[config.mk]
export PLATFORM = ihp-sg13g2
export DESIGN_NAME = exec_sequencer
export DESIGN_NICKNAME = d
export VERILOG_FILES = /design/src/rtl/exec_sequencer.sv
export SDC_FILE = /design/constraint.sdc
export NUM_CORES = 1
export LEC_CHECK = 0
export BUFFER_PORTS_ARGS = -buffer_cell sg13g2_buf_4
export CAP_MARGIN = 20
export CORE_MARGIN = 20
export CORE_UTILIZATION = 49
export CTS_CLUSTER_DIAMETER = 200
export CTS_CLUSTER_SIZE = 4
export DETAILED_ROUTE_END_ITERATION = 10
export PLACE_DENSITY_LB_ADDON = 0.2
export RECOVER_POWER = 100
export SLEW_MARGIN = 20
export SYNTH_ARGS = -nofsm -noshare
export SYNTH_HDL_FRONTEND = slang
export SYNTH_SLANG_ARGS = --single-unit
[constraint.sdc]
create_clock -name clk -period 1.3 [get_ports clk]
set_input_delay 0.13 -clock clk [delete_from_list [all_inputs] [get_ports clk]]
set_output_delay 0.13 -clock clk [all_outputs]
set_load 0.1 [all_outputs]
[src/rtl/exec_sequencer.sv]
// Execute-stage issue/completion sequencer.
// It accepts one op from decode at a time. ALU/branch ops finish in one cycle.
// FPU ops launch the multi-cycle FPU and wait for fin, with a timeout guard.
// The completed op is held for the memory stage until it is taken.
// A flush kills the op in flight. If the FPU is still busy, the sequencer drains it first.
module exec_sequencer #(
  parameter int FPU_TIMEOUT = 64,
  parameter int CNT_W       = 32
) (
  input  logic             clk,
  input  logic             rst,
  input  logic             issue_valid,
  output logic             issue_ready,
  input  logic             issue_aluorfpu,
  input  logic [5:0]       issue_rd,
  input  logic             issue_regwrite,
  input  logic             issue_memread,
  input  logic             flush,
  output logic             fpu_start,
  input  logic             fpu_fin,
  output logic             out_valid,
  input  logic             out_ready,
  output logic [5:0]       out_rd,
  output logic             out_regwrite,
  output logic             out_memread,
  output logic             out_fpu,
  output logic             out_err,
  output logic             busy,
  output logic [CNT_W-1:0] stall_cnt
);

  // The wait counter only ever needs to reach FPU_TIMEOUT-1.
  localparam int WCNT_W = (FPU_TIMEOUT > 2) ? $clog2(FPU_TIMEOUT) : 1;
  localparam logic [WCNT_W-1:0] TMO_LAST = WCNT_W'(FPU_TIMEOUT - 1);

  typedef enum logic [1:0] {
    S_IDLE     = 2'd0,
    S_FPU_WAIT = 2'd1,
    S_DONE     = 2'd2,
    S_DRAIN    = 2'd3
  } state_e;

  state_e            state_q, state_d;
  logic [WCNT_W-1:0] wcnt_q, wcnt_d;
  logic [CNT_W-1:0]  stall_q, stall_d;
  logic              fpu_start_q, fpu_start_d;
  logic [5:0]        rd_q, rd_d;
  logic              regwrite_q, regwrite_d;
  logic              memread_q, memread_d;
  logic              fpu_q, fpu_d;
  logic              err_q, err_d;

  logic accept;
  logic fin_ok;
  logic timeout;

  assign accept = issue_valid & issue_ready;
  // fin is ignored in the launch cycle. Outside FPU_WAIT/DRAIN, the state logic ignores it.
  assign fin_ok  = fpu_fin & ~fpu_start_q;
  assign timeout = (wcnt_q == TMO_LAST);

  // State register; reset wins in any state, including mid-FPU.
  always_ff @(posedge clk) begin
    if (rst) state_q <= S_IDLE;
    else     state_q <= state_d;
  end

  // Next-state logic; flush takes priority over completion and handoff.
  always_comb begin
    state_d = state_q;
    unique case (state_q)
      S_IDLE: begin
        if (accept) state_d = issue_aluorfpu ? S_FPU_WAIT : S_DONE;
      end
      S_FPU_WAIT: begin
        if (flush) begin
          // If the FPU has just finished or used up its budget, nothing remains to drain.
          state_d = (fin_ok || timeout) ? S_IDLE : S_DRAIN;
        end else if (fin_ok || timeout) begin
          state_d = S_DONE;
        end
      end
      S_DONE: begin
        if (flush) begin
          state_d = S_IDLE;
        end else if (out_ready) begin
          if (accept) state_d = issue_aluorfpu ? S_FPU_WAIT : S_DONE;
          else        state_d = S_IDLE;
        end
      end
      S_DRAIN: begin
        if (fin_ok || timeout) state_d = S_IDLE;
      end
      default: state_d = S_IDLE;
    endcase
  end

  // Handshake and status outputs decoded from the current state.
  always_comb begin
    issue_ready = 1'b0;
    out_valid   = 1'b0;
    busy        = (state_q != S_IDLE);
    unique case (state_q)
      S_IDLE:  issue_ready = 1'b1;
      S_DONE: begin
        issue_ready = out_ready;
        out_valid   = 1'b1;
      end
      default: issue_ready = 1'b0;
    endcase
    if (flush || rst) issue_ready = 1'b0;
  end

  // Next values for the captured op fields, the FPU launch pulse, and the counters.
  always_comb begin
    fpu_start_d = accept & issue_aluorfpu;
    rd_d        = rd_q;
    regwrite_d  = regwrite_q;
    memread_d   = memread_q;
    fpu_d       = fpu_q;
    err_d       = err_q;
    wcnt_d      = wcnt_q;
    stall_d     = stall_q;
    if (accept) begin
      rd_d       = issue_rd;
      regwrite_d = issue_regwrite;
      memread_d  = issue_memread;
      fpu_d      = issue_aluorfpu;
      err_d      = 1'b0;
      wcnt_d     = '0;
    end else if (state_q == S_FPU_WAIT || state_q == S_DRAIN) begin
      wcnt_d = wcnt_q + WCNT_W'(1);
    end
    // Completion without a valid fin means the FPU timed out.
    if (state_q == S_FPU_WAIT && state_d == S_DONE && !fin_ok) err_d = 1'b1;
    // Stall counter wraps naturally, and flush does not clear it.
    if (state_q == S_FPU_WAIT) stall_d = stall_q + CNT_W'(1);
  end

  // Datapath and counter registers; all of them clear on reset.
  always_ff @(posedge clk) begin
    if (rst) begin
      fpu_start_q <= 1'b0;
      rd_q        <= '0;
      regwrite_q  <= 1'b0;
      memread_q   <= 1'b0;
      fpu_q       <= 1'b0;
      err_q       <= 1'b0;
      wcnt_q      <= '0;
      stall_q     <= '0;
    end else begin
      fpu_start_q <= fpu_start_d;
      rd_q        <= rd_d;
      regwrite_q  <= regwrite_d;
      memread_q   <= memread_d;
      fpu_q       <= fpu_d;
      err_q       <= err_d;
      wcnt_q      <= wcnt_d;
      stall_q     <= stall_d;
    end
  end

  assign fpu_start    = fpu_start_q;
  assign out_rd       = rd_q;
  assign out_regwrite = regwrite_q;
  assign out_memread  = memread_q;
  assign out_fpu      = fpu_q;
  assign out_err      = err_q;
  assign stall_cnt    = stall_q;

endmodule

Word-level counts from Yosys, hierarchy flattened

Cells that the tools add are included.
Widths: inputs -> output; s select.

Add/subtract/negate cells: 2
Equality and inequality tests: 5
Mux-type cells: 15
Bitwise gates (word level): 4
Reduce and logical (&&, ||, !) cells: 10

Operators by type and width:

| kind                  | number |
|---|---|
| $add 32x1->32 const B | 1 |
| $mux 2                | 9 |
| $pmux 2 s4            | 1 |
| $add 6x1->6 const B   | 1 |
| $eq 2x2->1 const B    | 3 |
| $eq 6x6->1 const B    | 1 |
| $mux 1                | 4 |
| $reduce_bool 2->1     | 2 |
| $and 1x1->1           | 3 |
| $logic_or 1x1->1      | 3 |
| $eq 2x1->1 const B    | 1 |
| $logic_and 1x1->1     | 2 |
| $logic_not 2->1       | 1 |
| $pmux 1 s2            | 1 |
| $reduce_or 2->1       | 1 |
| $logic_not 1->1       | 1 |
| $not 1->1             | 1 |

Bits in registers: 51
Bits of input ports: 15
Output and inout bits: 46
Word-level logic and storage cells: 45

Depth between registers and ports, before layout

Gate-level depths: netlist of the first run.

Depth after elaboration: 12
Gate-level depth with buffers: 7
Mapped depth without buffers: 4

Least setup slack after synthesis of the first run

No wires, ideal clock.

Path type: in2out
Start point: input port rst
End point: output port issue_ready
Arrival: 1649 ps
Required time: 1170 ps
Path slack: -479 ps
Stages on the path: 3
Path buffers: 2
Cell sequence: buf_1 > buf_1 > nor4_1

Longest elaborated chain between the ends: 2

Ends and longest elaborated chain:

| item             | line | text |
|---|---|---|
| start, declared  | 11   | `input logic rst,` |
| $logic_or 1x1->1 | 111  | `if (flush \|\| rst) issue_ready = 1'b0;` |
| $mux 1           | 111  |  |
| end, declared    | 13   | `output logic issue_ready,` |

No other way between the ends.

Worst setup path after layout of the first run

Start point: register stall_q[12] (netlist: stall_cnt[12])
End point: register stall_q[24] (netlist: stall_cnt[24])

Longest elaborated chain between the ends: 1

Ends and longest elaborated chain:

| item                   | line | text |
|---|---|---|
| start, declared        | 45   | `logic [CNT_W-1:0] stall_q, stall_d;` |
| start signal, assigned | 159  | `stall_q <= stall_d;` |
| $add 32x1->32          | 137  | `if (state_q == S_FPU_WAIT) stall_d = stall_q + CNT_W'(1);` |

No other way between the ends.
A chain may end at the register's enable or synchronous reset.

==> results of run 1 <==
==> area by class of cell <==
| class | count | share of cell area [%] |
|---|---|---|
| timing repair buffer | 85 | 12.12 |
| inverter | 13 | 1.147 |
| clock buffer | 11 | 2.353 |
| sequential | 51 | 41.21 |
| tie | 51 | 6.000 |
| clock inverter | 5 | 0.4412 |
| multi-input combinational | 209 | 36.74 |
==> worst register-to-register path, delay by kind of cell, from the launching register on <==
kind	cells	stage delay, ns
buffers and inverters	2	0.26
DFF	1	0.23
muxes	1	0.18
and+or+nand+nor	3	0.46
==> per-layer routing <==
metal	vias up	GRT usage (%)
Metal3	40	9.699
Metal1	1244	-
Metal5	-	0
Metal2	1030	16.50
Metal4	0	0
==> through the flow <==
stage	hold slack (ns)	setup slack (ns)	utilization [%]
3_3_place_gp	0.2939	0.06942	63.61
3_5_place_dp	0.2986	0.05972	63.61
4_1_cts	0.05380	0.01096	65.35
6_report	0.06090	0.06255	62.27
5_1_grt	0.04410	0.005833	62.27
2_1_floorplan	0.2358	-0.07317	-
==> path summary, 6_finish.rpt <==
check | end | slack, ns | cells after the start
hold / removal | out_rd[4] | 0.06 | 3
hold reg to reg | out_fpu | 0.31 | 2
setup / recovery | stall_cnt[24] | 0.06 | 6
setup reg to reg | stall_cnt[24] | 0.06 | 6
==> flip-flops by register name, summed over array words and instances, names as in the netlist <==
name / flops
fpu_start: 1
out_err: 1
out_fpu: 1
out_memread: 1
out_rd: 6
out_regwrite: 1
stall_cnt: 32
state_q: 2
wcnt_q: 6
==> cell usage in the layout, fill, tap and decap left out, drive strengths merged <==
cell type / synthesis / routed
inv: 13 / 18
nand4: 10 / 10
nand2b: 11 / 11
xor2: 6 / 6
nand3: 9 / 9
xnor2: 10 / 10
or4: 3 / 3
dfrbpq: 51 / 51
o21ai: 10 / 10
or3: 3 / 3
a21o: 2 / 2
and4: 6 / 6
mux2: 17 / 17
a21oi: 15 / 15
tiehi: 1 / 51
nor4: 14 / 14
nor2: 35 / 35
buf: 17 / 96
nor2b: 18 / 18
and2: 1 / 1
nand3b: 3 / 3
nor3: 7 / 7
or2: 4 / 4
nand2: 24 / 24
a221oi: 1 / 1
==> cell families (layout without fill, tap and decap cells) <==
group           after synthesis  count (layout)  share of synthesized area [%]
simple gates                148             148                          28.61
compound gates               28              28                          5.324
xor+xnor                     16              16                          4.636
mux                          17              17                          6.157
flops                        51              51                          49.87
other cells                   1              51                         0.1449
buf+inv                      30             114                          5.252
==> power by group <==
| group | internal [mW] | switching (mW) |
|---|---|---|
| combinational | 0.0644 | 0.151 |
| sequential | 2.14 | 0.00697 |
| clock | 0.285 | 0.357 |
| total | 2.49 | 0.516 |
==> results by group, run 1 <==
Cells and area
  – Area of the multi-input gates: between 2000 and 2500 sq um
  – Fillers: about 560
  – Ant diodes: 0
  – P&R area growth vs syn: 23.14%
  – Nets: 435
  – FF/Latch Area: 2542 sq um
  – Non-Filler Cell Area, Final: 6169 sq um
  – Non-filler cells, final: about 430
  – Share of layout cells above drive strength 1: between 10% and 20%

Floorplanning
  – Tap cell count: 0
  – Top Ports: 61
  – Row Count: 26
  – Initial core utilization: around half
  – Die area: 19910 sq um
  – Die width: 141.1 um
  – Die H: approximately 140 um
  – Core area: 9907 sq um

Power
  – Static Leak: roughly 250 nW
  – Power density over the cells: ~500 nW/um^2
  – Total chip power: roughly 3 mW
  – Maximum vdd drop: approximately 4.0 mV

STA
  – Max-fanout violation count: 0
  – RSZ-0062 raised after global routing: no
  – Slew @ Worst Pin: approximately 0.46 ns
  – Clock skew: about 0.0061 ns
  – Tcrit/Tclk final: between 90 and 100%
  – Pins Over Slew Limit: 0
  – Final setup vio count: 0
  – Achievable Freq: slightly above 800 MHz
  – Setup tns final: 0 ns
  – Worst slew margin: approximately four fifths
  – Min cycle time layout: ~1.2 ns
  – Final hold vios: 0

Synthesis
  – Mapped Cells: 291
  – Largest cells by area after synthesis: dfrbpq_1 (50%), mux2_1 (6.2%), nor2_1 (5.1%)
  – Synth unique cells: 32
  – Register bit total from synthesis: 51
  – Top cell type's share of synthesized area: around 50%
  – Commonest cells in the netlist: dfrbpq_1 (51), nor2_1 (35), nand2_1 (24)
  – Yosys Warn Count: 1
  – Sequential area share after synthesis: 49.87%
  – Most frequent cell after synthesis: dfrbpq_1
  – Yosys top cell by area: dfrbpq_1
  – Post-Syn Area: around 5000 sq um
  – Avg Cell Area, Syn: between 15 and 20 sq um
  – Top FF cell, synth: dfrbpq_1

CTS
  – H-tree depth: 3
  – Clock latency on the worst-skew pair: 0.23 ns
  – CTS Buf Count: 9
  – Worst-path clk slew: 0.05 ns
  – Post-CTS Hold Fix Bufs: 0
  – CTS resizes: 0
  – Clk buf depth: 2
  – Clock root cell: buf_4
  – CTS tree: done
  – Setup bufs post-CTS: 0
  – Clk sinks: between 50 and 60

Hold path
  – HP Class: in -> reg
  – HP Start: issue_rd[4]

Routing
  – DR WL Metal4: 122 um
  – Wire per inst: 21.10 um
  – Final wirelength: around 9 mm
  – Via density: about 5.4
  – Via count: roughly 2300
  – Highest routed metal layer: Metal4
  – Drt first-iter violations: 113
  – DR WL Metal3: ~4 mm
  – DRC: 0
  – WL Metal2: between 4 and 5 mm
  – Post-route ant nets: 0
  – Drt pass-1 iters: 4

Worst setup path
  – Worst Path Max Fanout: 8
  – Crit path required time: about 1.4 ns
  – Worst setup EP type: flip-flop
  – CP max stage delay: ~0.23 ns
  – CP Class: reg -> reg
  – Worst Path Buf+Inv: 2
  – Reg2reg start: stall_cnt[12]
  – WP data arrival: roughly 1.4 ns
  – Critical-path cell list: and4_2 > nand4_1 > buf_4 > buf_1 > nor4_2 > mux2_1
  – Worst setup SP type: flip-flop
  – Crit path max-delay cell type: dfrbpq_2
  – Crit. Startpoint: stall_cnt[12]
  – Crit-path leading delay family: simple AND/OR/NAND/NOR gates

GRT
  – Initial antenna violation count: 0
  – GR Overflow Total: 0
  – First-pass GRT wire length: ~14 mm
  – Overall Global Routing Usage: around 6.3%
  – Vias in the first global route: approximately 2400
  – Largest net degree at the start of global routing: 9

Placement
  – GP Congestion: between 0.4 and 0.5
  – # port buffers: 60
  – Post-DP Area: around 6300 sq um
  – Dpl cells: about 400
  – HPWL Detailed: 7.236 mm

Flow run
  – Max_cap viols: 0

Run status
  – Outcome: completed
Note: power is estimated with default switching activity, not from simulation.
==> run 2, diff against run 1 <==
- CORE_ASPECT_RATIO: not set -> 2
- CTS_CLUSTER_DIAMETER: 200 -> 120
- SETUP_SLACK_MARGIN: not set -> 0.2
==> run 2 against run 1 <==
Via count is 11% higher. Sequential share of layout area is 3.7 points lower. Non-clock buffer count is 51 higher. First-iteration DRC count is 61% higher. Cell area is 10% higher. Worst hold slack better by 0.052 ns. Die area is 2.5% higher. Clock power is 47% higher. Critical path depth stayed put. Cell count is 12% higher. Power is 11% higher.
==> results by group, run 2 (synthesized netlist as in run 1, its figures left out) <==
Worst setup path
  – WP data arrival: 1.29 ns (-0.07 ns)
  – CP Class: reg -> reg
  – Worst Path Max Fanout: 5 (-3)
  – CP max stage delay: 0.21 ns (-0.02 ns)
  – Worst Path Buf+Inv: 2 (unchanged)
  – Worst setup SP type: flip-flop
  – Crit path required time: 1.36 ns (-0.06 ns)
  – Worst setup EP type: flip-flop
  – Critical-path cell list: nand3_1 > buf_1 > or2_2 > buf_8 > nor4_2 > mux2_1
  – Crit path max-delay cell type: dfrbpq_1
  – Crit-path leading delay family: simple AND/OR/NAND/NOR gates

Routing
  – Via density: 5.389 (-1.0%)
  – WL Metal2: 6.853 mm (+39%)
  – Post-route ant nets: 0 (unchanged)
  – DR WL Metal3: 3.391 mm (-13%)
  – Final wirelength: 10.89 mm (+21%)
  – Drt pass-1 iters: 4 (unchanged)
  – DRC: 0 (unchanged)
  – Wire per inst: 22.88 um (+8.5%)
  – DR WL Metal4: 646 um (+430%)
  – Via count: 2565 (+11%)
  – Drt first-iter violations: 182 (+61%)

GRT
  – Vias in the first global route: 2363 (+0.085%)
  – First-pass GRT wire length: 15.93 mm (+11%)
  – Largest net degree at the start of global routing: 9 (unchanged)
  – GR Overflow Total: 0 (unchanged)
  – Overall Global Routing Usage: 7.367% (+1.0 points)
  – Initial antenna violation count: 0 (unchanged)

STA
  – Slew @ Worst Pin: 0.4677 ns (+0.009519 ns)
  – Worst slew margin: 81.35% (-0.38 points)
  – Min cycle time layout: 1.227 ns (-0.01028 ns)
  – RSZ-0062 raised after global routing: yes
  – Final hold vios: 0 (unchanged)
  – Final setup vio count: 0 (unchanged)
  – Clock skew: 0.002886 ns (-0.003238 ns)
  – Tcrit/Tclk final: 94.40% (-0.79 points)
  – Fin Hold WS: 0.1127 ns (+0.05184 ns)
  – Achievable Freq: 814.9 MHz (+0.84%)
  – Max-fanout violation count: 0 (unchanged)
  – Pins Over Slew Limit: 0 (unchanged)

CTS
  – Post-CTS Hold Fix Bufs: 0 (unchanged)
  – Clock latency on the worst-skew pair: 0.18 ns (-0.05 ns)
  – CTS Buf Count: 9 (unchanged)
  – Worst-path clk slew: 0.03 ns (-0.02 ns)
  – Clk sinks: 51 (unchanged)
  – H-tree depth: 3 (unchanged)
  – Clk buf depth: 2 (unchanged)
  – Clock root cell: buf_8
  – CTS tree: done

Cells and area
  – Non-Filler Cell Area, Final: 6788 sq um (+10%)
  – P&R area growth vs syn: 35.49%
  – Fin util: 68.32% (+6.0 points)
  – Commonest non-fill, non-tap cell in the layout: buf_1
  – Largest register FFs: 32 (unchanged)
  – Nets: 486 (+12%)
  – Ant diodes: 0 (unchanged)
  – Share of layout cells above drive strength 1: 20.17% (+4.9 points)
  – Most frequent cells in the layout: buf_1 (102), tiehi (51), nor2_1 (34)

Power
  – Static Leak: 231.7 nW (-8.2%)
  – Power density over the cells: 489.7 nW/um^2 (+0.51%)
  – Total chip power: 3.324 mW (+11%)
  – Maximum vdd drop: 5.524 mV (+37%)

Placement
  – Post-DP Area: 6369 sq um (+1.1%)
  – GP Congestion: 0.5222 (+6.6%)
  – # port buffers: 60 (unchanged)
  – HPWL Detailed: 7.892 mm (+9.1%)

Hold path
  – HP Class: in -> reg

Floorplanning
  – Die area: 20400 sq um (+2.5%)
  – Top Ports: 61 (unchanged)
  – Die H: 183.0 um (+30%)
  – Tap cell count: 0 (unchanged)
  – Initial core utilization: 50.42% (-0.15 points)
  – Die width: 111.5 um (-21%)
  – Row Count: 37 (+42%)
  – Core area: 9936 sq um (+0.29%)

Flow run
  – Max_cap viols: 0 (unchanged)

Run status
  – Outcome: completed
-- run 2: cell count changes in the layout (fill, tap and decap cells not counted), moves of 3 or more --
| cell | previous run | this run |
|---|---|---|
| nor4_1 | 7 | 1 |
| buf_1 | 68 | 102 |
| nor4_2 | 7 | 13 |
| buf_8 | 1 | 13 |
| dfrbpq_1 | 27 | 24 |
| buf_2 | 3 | 14 |
| buf_4 | 24 | 18 |
| dfrbpq_2 | 24 | 27 |
-- run 2: cell type report --
type,count,area (sq um)
multi-input cells,209,2337
clock inverters,5,27.22
clock buffers,11,226.8
flip-flops and latches,51,2547
tie cells,51,370.1
inverters,13,70.76
repair buffers,136,1208
fillers,489,3148
-- run 2: worst register-to-register path, stage delays in order, from the launching register on --
cell	delay (ns)
dfrbpq_1	0.21
nand3_1	0.19
buf_1	0.12
or2_2	0.15
buf_8	0.09
nor4_2	0.17
mux2_1	0.19
-- run 2: final timing paths --
kind              slack, ns    startpoint  depth (start not counted)       endpoint
setup reg to reg       0.07  stall_cnt[2]                          6  stall_cnt[28]
hold / removal         0.11           rst                          2  stall_cnt[13]
setup / recovery       0.07  stall_cnt[2]                          6  stall_cnt[28]
hold reg to reg        0.30  out_regwrite                          2   out_regwrite
-- run 2: what timing repair did --
| item | in CTS | in global routing |
|---|---|---|
| endpoints found under the setup margin | 27 | 46 |
| hold endpoints to repair | 0 | 0 |
| setup buffers | 29 | 15 |
| pin swaps | 16 | 26 |
| gates resized for setup | 24 | 16 |
-- run 2: power by group --
| group | internal (mW) | total, mW | switching [mW] |
|---|---|---|---|
| Combinational | 0.0669 | 0.224 | 0.157 |
| Sequential | 2.15 | 2.16 | 0.00623 |
| Clock | 0.538 | 0.941 | 0.402 |
-- run 2: layer usage --
layer	vias up	GRT usage, %	share of wire, %
Metal5	-	0	0
Metal2	1129	23.32	63
Metal3	81	7.836	31
Metal1	1355	-	-
Metal4	0	0.3762	5.9
-- run 2: metrics by stage --
step                      setup TNS [ns]  cells  setup WS [ns]
after floorplan                  -0.5534    341       -0.07261
after detailed placement               0    416        0.04492
after global placement                 0    416        0.07225
after global routing                   0    476        0.02067
after CTS                              0    461         0.1463
final                                  0    476        0.07283
==> run 3, diff against run 2 <==
- RECOVER_POWER: 100 -> 25
==> run 3 against run 2 <==
Power up 0.38%. Worst setup slack better by 0.021 ns. Register-to-register slack better by 0.02 ns. Non-clock buffer count unchanged. Clock-buffer cell count unchanged. Clock power about the same. Combinational power up 6%. Wire length about the same. Die area unchanged. Cell count unchanged. Sequential power about the same. Cell area up 3.2%. Critical path type unchanged.
==> results by group, run 3 (synthesized netlist as in run 1, its figures left out) <==
Run status
  – Outcome: completed

Routing
  – DRC: 0 (unchanged)
  – DR WL Metal4: 540 um (-16%)
  – Post-route ant nets: 0 (unchanged)
  – WL Metal2: 6.958 mm (+1.5%)
  – Final wirelength: 10.88 mm (about the same)
  – Via density: 5.393 (about the same)
  – DR WL Metal3: 3.385 mm (-0.18%)
  – Via count: 2567 (+0.078%)
  – Drt first-iter violations: 195 (+7.1%)
  – Drt pass-1 iters: 4 (unchanged)
  – Wire per inst: 22.87 um (about the same)

Worst setup path
  – Worst Path Max Fanout: 5 (unchanged)
  – WP data arrival: 1.27 ns (-0.02 ns)
  – Worst setup EP type: flip-flop
  – CP max stage delay: 0.20 ns (about the same)
  – Crit path required time: 1.36 ns (about the same)
  – Crit path max-delay cell type: dfrbpq_2
  – CP Class: reg -> reg
  – Critical-path cell list: nand3_1 > buf_1 > or2_2 > buf_8 > nor4_2 > mux2_1
  – Worst R2R Setup Slack: 0.09 ns (+0.02 ns)
  – Worst setup SP type: flip-flop

Placement
  – GP Congestion: 0.5222 (unchanged)
  – Post-DP Area: 6369 sq um (unchanged)
  – HPWL Detailed: 7.892 mm (unchanged)
  – # port buffers: 60 (unchanged)
  – Dpl cells: 416 (unchanged)

Flow run
  – Max_cap viols: 0 (unchanged)

Power
  – Maximum vdd drop: 5.957 mV (+7.8%)
  – Static Leak: 227.0 nW (-2.1%)
  – Total chip power: 3.336 mW (+0.38%)
  – Power density over the cells: 476.5 nW/um^2 (-2.7%)

CTS
  – Post-CTS Hold Fix Bufs: 0 (unchanged)
  – Clock latency on the worst-skew pair: 0.18 ns (about the same)
  – Worst-path clk slew: 0.03 ns (about the same)
  – Clock root cell: buf_8
  – Clk buf depth: 2 (unchanged)
  – CTS tree: done
  – H-tree depth: 3 (unchanged)
  – CTS Buf Count: 9 (unchanged)
  – Clk sinks: 51 (unchanged)

STA
  – Min cycle time layout: 1.206 ns (-0.02082 ns)
  – Fin Hold WS: 0.1076 ns (-0.005155 ns)
  – Final setup vio count: 0 (unchanged)
  – Pins Over Slew Limit: 0 (unchanged)
  – Max-fanout violation count: 0 (unchanged)
  – Worst slew margin: 82.14% (+0.79 points)
  – Slew @ Worst Pin: 0.4479 ns (-0.01976 ns)
  – Tcrit/Tclk final: 92.80% (-1.6 points)
  – RSZ-0062 raised after global routing: yes
  – Clock skew: 0.002829 ns (-0.00005725 ns)
  – Achievable Freq: 828.9 MHz (+1.7%)
  – Final hold vios: 0 (unchanged)

Floorplanning
  – Die width: 111.5 um (unchanged)
  – Die area: 20400 sq um (unchanged)
  – Row Count: 37 (unchanged)
  – Die H: 183.0 um (unchanged)
  – Tap cell count: 0 (unchanged)
  – Top Ports: 61 (unchanged)
  – Core area: 9936 sq um (unchanged)
  – Initial core utilization: 50.42% (unchanged)

GRT
  – Initial antenna violation count: 0 (unchanged)
  – First-pass GRT wire length: 15.93 mm (unchanged)
  – Vias in the first global route: 2363 (unchanged)
  – GR Overflow Total: 0 (unchanged)
  – Overall Global Routing Usage: 7.367% (unchanged)
  – Largest net degree at the start of global routing: 9 (unchanged)

Cells and area
  – Non-Filler Cell Area, Final: 7002 sq um (+3.2%)
  – Largest register FFs: 32 (unchanged)
  – Commonest non-fill, non-tap cell in the layout: buf_1
  – Share of layout cells above drive strength 1: 26.26% (+6.1 points)
  – Most frequent cells in the layout: buf_1 (77), tiehi (51), buf_4 (40)
  – Non-filler cells, final: 476 (unchanged)
  – Nets: 486 (unchanged)
  – Ant diodes: 0 (unchanged)
  – P&R area growth vs syn: 39.77%
  – Fillers: 466 (-4.7%)

Hold path
  – HP Class: in -> reg
==> run 3: cell types whose count changed in the layout (fill, tap and decap cells not counted) <==
cell | previous run | this run
buf_1 | 102 | 77
buf_4 | 18 | 40
buf_8 | 13 | 15
nor3_1 | 5 | 3
nor3_2 | 2 | 4
buf_2 | 14 | 15
dfrbpq_1 | 24 | 23
dfrbpq_2 | 27 | 28
nor2b_1 | 16 | 15
nor2b_2 | 2 | 3
==> run 3: path summary, 6_finish.rpt <==
| check | endpoint | cells past startpoint | startpoint |
|---|---|---|---|
| setup / recovery | stall_cnt[28] | 6 | stall_cnt[2] |
| hold / removal | stall_cnt[13] | 2 | rst |
| setup reg to reg | stall_cnt[28] | 6 | stall_cnt[2] |
| hold reg to reg | out_regwrite | 2 | out_regwrite |
==> run 3: power by group <==
part	switching [mW]	internal [mW]
clock	0.402	0.538
sequential	0.00627	2.15
combinational	0.159	0.0774
total	0.568	2.77
==> run 3: final cells by class <==
| class | instances | area (sq um) | share of cell area (%) |
|---|---|---|---|
| flip-flops and latches | 51 | 2549 | 36.41 |
| multi-input cells | 209 | 2355 | 33.64 |
| repair buffers | 136 | 1403 | 20.03 |
| tie cells | 51 | 370.1 | 5.286 |
| clock buffers | 11 | 226.8 | 3.239 |
| inverters | 13 | 70.76 | 1.011 |
| clock inverters | 5 | 27.22 | 0.3887 |
==> run 3: through the flow <==
step | setup TNS, ns | util (%) | worst slack [ns]
after floorplan | -0.5534 | - | -0.07261
after global placement | 0 | 64.10 | 0.07225
after detailed placement | 0 | 64.10 | 0.04492
after CTS | 0 | 70.20 | 0.1463
after global routing | 0 | 70.47 | 0.05286
final | 0 | 70.47 | 0.09365
==> run 3: per-layer routing <==
metal	global-route usage, %	part of all wire, %	vias up
Metal3	7.836	31	79
Metal1	-	-	1357
Metal2	23.32	64	1131
Metal5	0	0	-
Metal4	0.3762	5.0	0
==> run 3: worst max-delay path: cells and delay by family, from the launching register on <==
| kind | cells | cell delay (ns) |
|---|---|---|
| and+or+nand+nor | 3 | 0.49 |
| buffers and inverters | 2 | 0.21 |
| muxes | 1 | 0.19 |
| DFF | 1 | 0.20 |
==> run 3: what timing repair did <==
item                                    4_1_cts  5_1_grt
resized for setup                            24       16
pin swaps                                    16       26
setup buffers                                29       15
endpoints found under the setup margin       27       46
